--- config.mk ---
export PLATFORM = asap7
export DESIGN_NAME = apb_cmd_master
export DESIGN_NICKNAME = d
export VERILOG_FILES = /design/src/rtl/apb_cmd_master.sv
export SDC_FILE = /design/constraint.sdc
export NUM_CORES = 1
export LEC_CHECK = 0
export BUFFER_PORTS_ARGS = -buffer_cell BUFx2_ASAP7_75t_R
export CAP_MARGIN = 5
export CORE_MARGIN = 1
export CORE_UTILIZATION = 51
export CORNER = TC
export DETAILED_ROUTE_END_ITERATION = 16
export GPL_TIMING_DRIVEN = 0
export MAX_ROUTING_LAYER = M5
export PLACE_DENSITY = 0.85
export SETUP_SLACK_MARGIN = 2.0
export SYNTH_ARGS = -nofsm -noshare
export SYNTH_HDL_FRONTEND = slang
export SYNTH_SLANG_ARGS = --single-unit
--- constraint.sdc ---
# times in ps, capacitances in fF
create_clock -name PCLK -period 267 [get_ports PCLK]
set_input_delay 53.4 -clock PCLK [delete_from_list [all_inputs] [get_ports PCLK]]
set_output_delay 53.4 -clock PCLK [all_outputs]
set_load 3 [all_outputs]
--- src/rtl/apb_cmd_master.sv ---
// -----------------------------------------------------------------------------
// apb_cmd_master
//   APB requester placed upstream of the add/subtract APB slave. It takes one
//   read or write command at a time from a local controller over a valid/ready
//   handshake. It runs the APB SETUP/ACCESS sequence and waits for PREADY, with
//   a bound of TIMEOUT ACCESS cycles. It then returns exactly one response
//   strobe for each command.
//
// Ports
//   PCLK, PRESET             clock, asynchronous active-low reset
//   cmd_valid / cmd_ready    command handshake (accepted only in IDLE)
//   cmd_write/addr/wdata     command fields, latched on acceptance
//   rsp_valid                one-cycle response strobe
//   rsp_rdata / rsp_err      response payload, held until the next response
//   busy                     high whenever the FSM is not in IDLE
//   PSEL/PENABLE/PWRITE      APB control, registered
//   PRWADDR/PRWDATA          APB address / write data, registered
//   PRDATA1/PREADY           APB read data / ready from the slave
// -----------------------------------------------------------------------------
module apb_cmd_master #(
  parameter int ADDR_W  = 32,
  parameter int DATA_W  = 32,
  parameter int TIMEOUT = 16
) (
  input  logic              PCLK,
  input  logic              PRESET,
  input  logic              cmd_valid,
  output logic              cmd_ready,
  input  logic              cmd_write,
  input  logic [ADDR_W-1:0] cmd_addr,
  input  logic [DATA_W-1:0] cmd_wdata,
  output logic              rsp_valid,
  output logic [DATA_W-1:0] rsp_rdata,
  output logic              rsp_err,
  output logic              busy,
  output logic              PSEL,
  output logic              PENABLE,
  output logic              PWRITE,
  output logic [ADDR_W-1:0] PRWADDR,
  output logic [DATA_W-1:0] PRWDATA,
  input  logic [DATA_W-1:0] PRDATA1,
  input  logic              PREADY
);

  // The counter only needs to reach TIMEOUT-1.
  localparam int CNT_W = (TIMEOUT > 2) ? $clog2(TIMEOUT) : 1;
  localparam logic [CNT_W-1:0] CNT_LAST = CNT_W'(TIMEOUT - 1);
  localparam logic [CNT_W-1:0] CNT_ONE  = CNT_W'(1);

  typedef enum logic [1:0] {
    ST_IDLE   = 2'd0,
    ST_SETUP  = 2'd1,
    ST_ACCESS = 2'd2,
    ST_RESP   = 2'd3
  } state_t;

  state_t            r_state;
  state_t            w_state_nxt;
  logic [CNT_W-1:0]  r_wait_cnt;
  logic [CNT_W-1:0]  w_wait_cnt_nxt;

  logic              r_cmd_ready;
  logic              r_rsp_valid;
  logic [DATA_W-1:0] r_rsp_rdata;
  logic              r_rsp_err;
  logic              r_busy;
  logic              r_psel;
  logic              r_penable;
  logic              r_pwrite;
  logic [ADDR_W-1:0] r_paddr;
  logic [DATA_W-1:0] r_pwdata;

  logic              w_accept;
  logic              w_cmd_load;
  logic              w_rsp_load;
  logic              w_rsp_err_nxt;
  logic [DATA_W-1:0] w_rsp_rdata_nxt;

  // cmd_ready is registered and is high only in IDLE.
  assign w_accept = cmd_valid & r_cmd_ready;

  // Next-state, wait-counter and response-capture decisions
  always_comb begin
    w_state_nxt     = r_state;
    w_wait_cnt_nxt  = r_wait_cnt;
    w_cmd_load      = 1'b0;
    w_rsp_load      = 1'b0;
    w_rsp_err_nxt   = r_rsp_err;
    w_rsp_rdata_nxt = r_rsp_rdata;
    case (r_state)
      ST_IDLE: begin
        if (w_accept) begin
          w_cmd_load = 1'b1;
          if (cmd_addr[1:0] != 2'b00) begin
            // A misaligned address is rejected locally and never reaches the bus.
            w_state_nxt     = ST_RESP;
            w_rsp_load      = 1'b1;
            w_rsp_err_nxt   = 1'b1;
            w_rsp_rdata_nxt = {DATA_W{1'b0}};
          end else begin
            w_state_nxt = ST_SETUP;
          end
        end else begin
          w_state_nxt = ST_IDLE;
        end
      end
      ST_SETUP: begin
        w_state_nxt    = ST_ACCESS;
        w_wait_cnt_nxt = {CNT_W{1'b0}};
      end
      ST_ACCESS: begin
        if (PREADY) begin
          // PREADY takes priority over a timeout in the same cycle.
          w_state_nxt     = ST_RESP;
          w_rsp_load      = 1'b1;
          w_rsp_err_nxt   = 1'b0;
          w_rsp_rdata_nxt = r_pwrite ? {DATA_W{1'b0}} : PRDATA1;
        end else if (r_wait_cnt == CNT_LAST) begin
          w_state_nxt     = ST_RESP;
          w_rsp_load      = 1'b1;
          w_rsp_err_nxt   = 1'b1;
          w_rsp_rdata_nxt = {DATA_W{1'b0}};
        end else begin
          w_wait_cnt_nxt = r_wait_cnt + CNT_ONE;
        end
      end
      ST_RESP: begin
        w_state_nxt = ST_IDLE;
      end
      default: begin
        w_state_nxt = ST_IDLE;
      end
    endcase
  end

  // State, counter and all registered outputs. Control outputs are computed
  // from the next state, so they line up with the state they describe.
  always_ff @(posedge PCLK or negedge PRESET) begin
    if (!PRESET) begin
      r_state     <= ST_IDLE;
      r_wait_cnt  <= {CNT_W{1'b0}};
      r_cmd_ready <= 1'b0;
      r_rsp_valid <= 1'b0;
      r_rsp_rdata <= {DATA_W{1'b0}};
      r_rsp_err   <= 1'b0;
      r_busy      <= 1'b0;
      r_psel      <= 1'b0;
      r_penable   <= 1'b0;
      r_pwrite    <= 1'b0;
      r_paddr     <= {ADDR_W{1'b0}};
      r_pwdata    <= {DATA_W{1'b0}};
    end else begin
      r_state     <= w_state_nxt;
      r_wait_cnt  <= w_wait_cnt_nxt;
      r_cmd_ready <= (w_state_nxt == ST_IDLE);
      r_rsp_valid <= (w_state_nxt == ST_RESP);
      r_busy      <= (w_state_nxt != ST_IDLE);
      r_psel      <= (w_state_nxt == ST_SETUP) || (w_state_nxt == ST_ACCESS);
      r_penable   <= (w_state_nxt == ST_ACCESS);
      if (w_cmd_load) begin
        r_pwrite <= cmd_write;
        r_paddr  <= cmd_addr;
        r_pwdata <= cmd_wdata;
      end else begin
        r_pwrite <= r_pwrite;
        r_paddr  <= r_paddr;
        r_pwdata <= r_pwdata;
      end
      if (w_rsp_load) begin
        r_rsp_err   <= w_rsp_err_nxt;
        r_rsp_rdata <= w_rsp_rdata_nxt;
      end else begin
        r_rsp_err   <= r_rsp_err;
        r_rsp_rdata <= r_rsp_rdata;
      end
    end
  end

  assign cmd_ready = r_cmd_ready;
  assign rsp_valid = r_rsp_valid;
  assign rsp_rdata = r_rsp_rdata;
  assign rsp_err   = r_rsp_err;
  assign busy      = r_busy;
  assign PSEL      = r_psel;
  assign PENABLE   = r_penable;
  assign PWRITE    = r_pwrite;
  assign PRWADDR   = r_paddr;
  assign PRWDATA   = r_pwdata;

endmodule

# Yosys cells after proc, flatten, opt, wreduce, memory -nomap -nowiden
# Index checks and enable logic that the tools add are counted.
# Widths: inputs -> output; s select.
dict set report totals {
  out_inout_bits 103
  word_cells 61
  register_bits 109
}
dict set report classes {
  n_reduce_logical 9
  n_eq_ne 12
  mux 26
  addsub 1
  n_bitwise 1
}
# operator n
set ops {}
lappend ops {{$mux 32} 5}
lappend ops {{$pmux 32 s2} 1}
lappend ops {{$mux 1} 10}
lappend ops {{$eq 2x2->1 const B} 4}
lappend ops {{$mux 2} 4}
lappend ops {{$mux 4} 2}
lappend ops {{$ne 2x2->1 const B} 4}
lappend ops {{$pmux 2 s4} 1}
lappend ops {{$pmux 4 s2} 1}
lappend ops {{$reduce_bool 2->1} 4}
lappend ops {{$reduce_and 5->1} 1}
lappend ops {{$add 4x1->4 const B} 1}
lappend ops {{$eq 2x1->1 const B} 2}
lappend ops {{$eq 4x4->1 const B} 1}
lappend ops {{$logic_not 2->1} 2}
lappend ops {{$pmux 1 s2} 2}
lappend ops {{$ne 3x3->1 const B} 1}
lappend ops {{$reduce_and 3->1} 1}
lappend ops {{$and 1x1->1} 1}
lappend ops {{$logic_or 1x1->1} 1}

# Depth between registers and ports, before layout
dict set report logic_depth {
  depth_word 6
  ltp_mapped 6
  depth_no_buf 4
}

# Worst setup path after synthesis
# OpenSTA, ideal clock, no wires.
dict set report synth_path {
  path_kind {register to register}
  start {register r_wait_cnt[0]}
  end {register r_psel (netlist: PSEL)}
  arrival_ps 243.3
  path_buffers 2
  setup_slack_ps 15.2
  path_stages_with_launch 7
  period_less_slack_ps 251.8
  cell_sequence {DFFASRHQNx1 BUFx6f OR3x1 OR4x1 OA21x2 BUFx6f OA211x2}
}
dict set report synth_via {
  elab_chain_cells 6
  word_cells_on_any_way 7
  classes_between {eq/ne (3); mux (3); reduce/logical (1)}
}
# item line
set synth_rtl {}
lappend synth_rtl {{from (decl)} 59} ;# logic [CNT_W-1:0] r_wait_cnt;
lappend synth_rtl {{from (signal assigned)} 141} ;# r_wait_cnt <= {CNT_W{1'b0}};
lappend synth_rtl {{from (signal assigned)} 154} ;# r_wait_cnt <= w_wait_cnt_nxt;
lappend synth_rtl {{$eq 4x4->1 (*)} 118} ;# end else if (r_wait_cnt == CNT_LAST) begin
lappend synth_rtl {{$mux 2 (*)} 118}
lappend synth_rtl {{$mux 2 (*)} 112} ;# if (PREADY) begin
lappend synth_rtl {{$pmux 2 s4 (*)} 90} ;# case (r_state)
lappend synth_rtl {{$eq 2x1->1 or $eq 2x2->1 (tied branches)} 158} ;# r_psel <= (w_state_nxt == ST_SETUP) || (w_state_nxt == ST_ACCESS);
lappend synth_rtl {{$logic_or 1x1->1 (*)} 158}
lappend synth_rtl {{to (signal assigned)} 158}
lappend synth_rtl {{to (decl)} 67} ;# logic r_psel;
# Mark *: on every way between the ends. The rest lies on a longest branch, timed or not.
# A chain may end at the register's enable or synchronous reset.

# Worst setup path after layout
dict set report layout_path {
  start {register r_state[0]}
  end {register r_pwdata[26] (netlist: PRWDATA[26])}
}
dict set report layout_via {
  elab_chain_cells 2
}
# item line
set layout_rtl {}
lappend layout_rtl {{from (decl)} 57} ;# state_t r_state;
lappend layout_rtl {{from (signal assigned)} 153} ;# r_state <= w_state_nxt;
lappend layout_rtl {{$logic_not 2->1} 90}
lappend layout_rtl {{$mux 1} 90}
lappend layout_rtl {{to (signal assigned)} 151} ;# r_pwdata <= {DATA_W{1'b0}};
lappend layout_rtl {{to (signal assigned)} 163} ;# r_pwdata <= cmd_wdata;
lappend layout_rtl {{to (signal assigned)} 167} ;# r_pwdata <= r_pwdata;
lappend layout_rtl {{to (decl)} 71} ;# logic [DATA_W-1:0] r_pwdata;
# Every way passes these cells.

==> flow_summary.ini <==
[worst_setup_path]
startpoint_type = flip-flop
crit_required_ps = 316
end_kind = flip-flop
crit_type = reg -> reg
cp_max_fo = 10
r2r_cells = 6
cp_data_arrival_time_ps = 308

[worst_hold_path]
worstHoldPathType = in -> async

[sta]
fin_tns_setup_ps = 0
rsz0062_at_grt = true
fmax_ghz = 3.87
post-route-period-util = 0.968
maxSlewViolCount = 0
timing.slew.headroom = 0.536
hold_viol_final = 0
setup_violations = 0
clock_skew_ps = 4.72
tightest_slew_ps = 148
period_needed_ps = 258

[cells_and_area]
postLayoutCoreUtil = 0.705
diodes = 0
area_growth_syn_to_layout_pct = 36.1
layout-drive-gt1-share = 0.450
fin_nets = 910

[route]
routed_via_density = 5.94
wl_m3_um = 702
wl_m2_um = 552
wl_um = 1550
first_iter_violations = 144
wl_m4_um = 189
first_pass_iters = 4
vias = 5350
ant_nets = 0
detail_route.wl_per_cell_um = 1.72
drc = 0

[clocking]
clock_path_buffers = 2
clk_pin_slew_ps = 29
cts_made_buffers = 9
cts-root-buf = BUFx4
hold_buffers = 0
h-tree-depth = 3
cts.sinks = 109
clkLatencyLatePin_ps = 67
cts_tree = built

[yosys]
ys_ff_latch = 109
netlist_area_um2 = 70.1
synth_cells = 480
seq_area_frac_synth = 0.589
synth_warnings = 1
synth.avg_cell_area_um2 = 0.146
synth_cell_types = 23

[power]
cellPowerDensity_nw_per_um2 = 23200
p_leak_nw = 68.6
ir_worst_vdd_uv = 9140

[floorplanning]
initial_core_util = 0.518
num_rows = 43
die_x_um = 13.7
die_h_um = 13.7
die_area_um2 = 188
ios = 204
coreArea_um2 = 135

[grt]
grt_max_degree = 48
grt_pass1_wl_um = 2500
grt_use_total = 0.132
grt_pass1_vias = 5422
overflow = 0

[place]
io_buffers = 203
dpl.hpwl_um = 1260
place.gp.congestion = 0.613

[job]
drv_cap = 0

[outcome]
status = finished, final reports clean
through the flow:
stage	hold WS (ps)	cells	power [mW]	setup slack, ps	cell area, um2
floorplan	32.2	588	1.59	15.2	74.9
global placement	58.6	877	1.92	2.82	92.2
detailed placement	58.8	879	1.94	-0.202	92.8
CTS	4.21	896	2.23	4.31	95.1
global route	1.62	900	2.30	-0.704	95.4
finish	5.40	900	2.22	8.64	95.4
placed cells by master (no fill, tap or decap), types with 2 or more instances in the layout:
cell | Yosys | routed
OAI21x1 | 3 | 3
BUFx3 | 4 | 12
TIEHIx1 | 1 | 109
OR2x2 | 4 | 4
AND2x2 | 96 | 96
AO21x1 | 66 | 66
NAND2x1 | 5 | 5
DFFASRHQNx1 | 109 | 109
OA211x2 | 2 | 2
AND3x1 | 2 | 2
BUFx10 | 0 | 3
OR3x1 | 6 | 5
AO32x1 | 32 | 32
OR4x1 | 3 | 3
INVx1 | 109 | 109
BUFx4 | 0 | 9
NOR2x1 | 2 | 2
BUFx6f | 4 | 4
OA21x2 | 4 | 4
BUFx16f | 0 | 2
BUFx2 | 23 | 223
BUFx8 | 0 | 3
kinds of logic (layout without fill, tap and decap cells):
| logic type | Yosys count | count (layout) | synth area share |
|---|---|---|---|
| buf+inv | 141 | 367 | 0.106 |
| simple gates | 120 | 120 | 0.151 |
| compound gates | 109 | 109 | 0.153 |
| flops | 109 | 109 | 0.589 |
| other cells | 1 | 109 | 0.000624 |
power breakdown:
group          internal (mW)  leakage [nW]  switching [mW]  total [mW]
clock                  0.147          2.79           0.151       0.297
sequential             0.751          18.0          0.0717       0.823
combinational          0.497          47.7           0.600        1.10
total                   1.40          68.6           0.822        2.22
path summary, 6_finish.rpt:
| path | slack (ps) | endpoint | from |
|---|---|---|---|
| setup / recovery | 9 | PRWDATA[26] | r_state[0] |
| hold / removal | 5 | PRWDATA[26] | PRESET |
| setup reg to reg | 9 | PRWDATA[26] | r_state[0] |
| hold reg to reg | 58 | rsp_err | rsp_err |
| max in group asynchronous | 138 | rsp_rdata[11] | PRESET |
| min in group PCLK | 6 | rsp_rdata[7] | PRDATA1[7] |
critical path, cell delays in order, from the launching register on:
cell and delay (ps):
DFFASRHQNx1 61, BUFx3 30, NAND2x1 21, OR3x1 26, BUFx2 34, BUFx2 39
AO21x1 25
sequential cells by signal, indices dropped and copies added (netlist names):
name        cells
PRWDATA        32
r_state         2
PSEL            1
cmd_ready       1
r_wait_cnt      4
busy            1
PWRITE          1
PRWADDR        32
rsp_rdata      32
PENABLE         1
rsp_err         1
rsp_valid       1
layer usage:
layer | track usage | up-vias | part of all wire
M2 | 0.220 | 2790 | 0.36
M6 | - | 0 | 0
M5 | 0.0511 | 0 | 0.069
M3 | 0.191 | 399 | 0.45
M1 | - | 2044 | -
M7 | - | - | 0
M4 | 0.0410 | 117 | 0.12
synthesized netlist by cell type:
master	count	area, um2
AND2x2	96	8.40
AND3x1	2	0.175
AND4x1	1	0.102
AND4x2	1	0.117
AO21x1	66	5.77
AO32x1	32	3.73
AOI21x1	1	0.117
BUFx2	23	1.68
BUFx3	4	0.350
BUFx6f	4	0.583
DFFASRHQNx1	109	41.3
INVx1	109	4.77
INVx2	1	0.0583
NAND2x1	5	0.437
NOR2x1	2	0.175
OA211x2	2	0.233
OA21x2	4	0.408
OAI21x1	3	0.350
OAI22x1	1	0.146
OR2x2	4	0.350
OR3x1	6	0.525
OR4x1	3	0.306
TIEHIx1	1	0.0437
timing repair:
| action | in CTS | in global routing |
|---|---|---|
| gates resized for setup | 0 | 3 |
| cloned | 0 | 1 |
| setup endpoints to repair | 38 | 77 |
| setup buffers | 2 | 3 |
| endpoints found under the hold margin | 0 | 0 |
| pin swaps | 1 | 1 |
area by class of cell:
class / instances / area, um2
well taps: 86 / 2.51
plain buffers: 30 / 2.55
clock buffers: 15 / 2.06
inverters: 110 / 4.83
tie cells: 109 / 4.77
repair buffers: 211 / 16.0
multi-input cells: 229 / 21.4
flip-flops and latches: 109 / 41.3
fillers: 639 / 40.0
clock inverters: 1 / 0.0729
(Power assumes the default switching activity.)
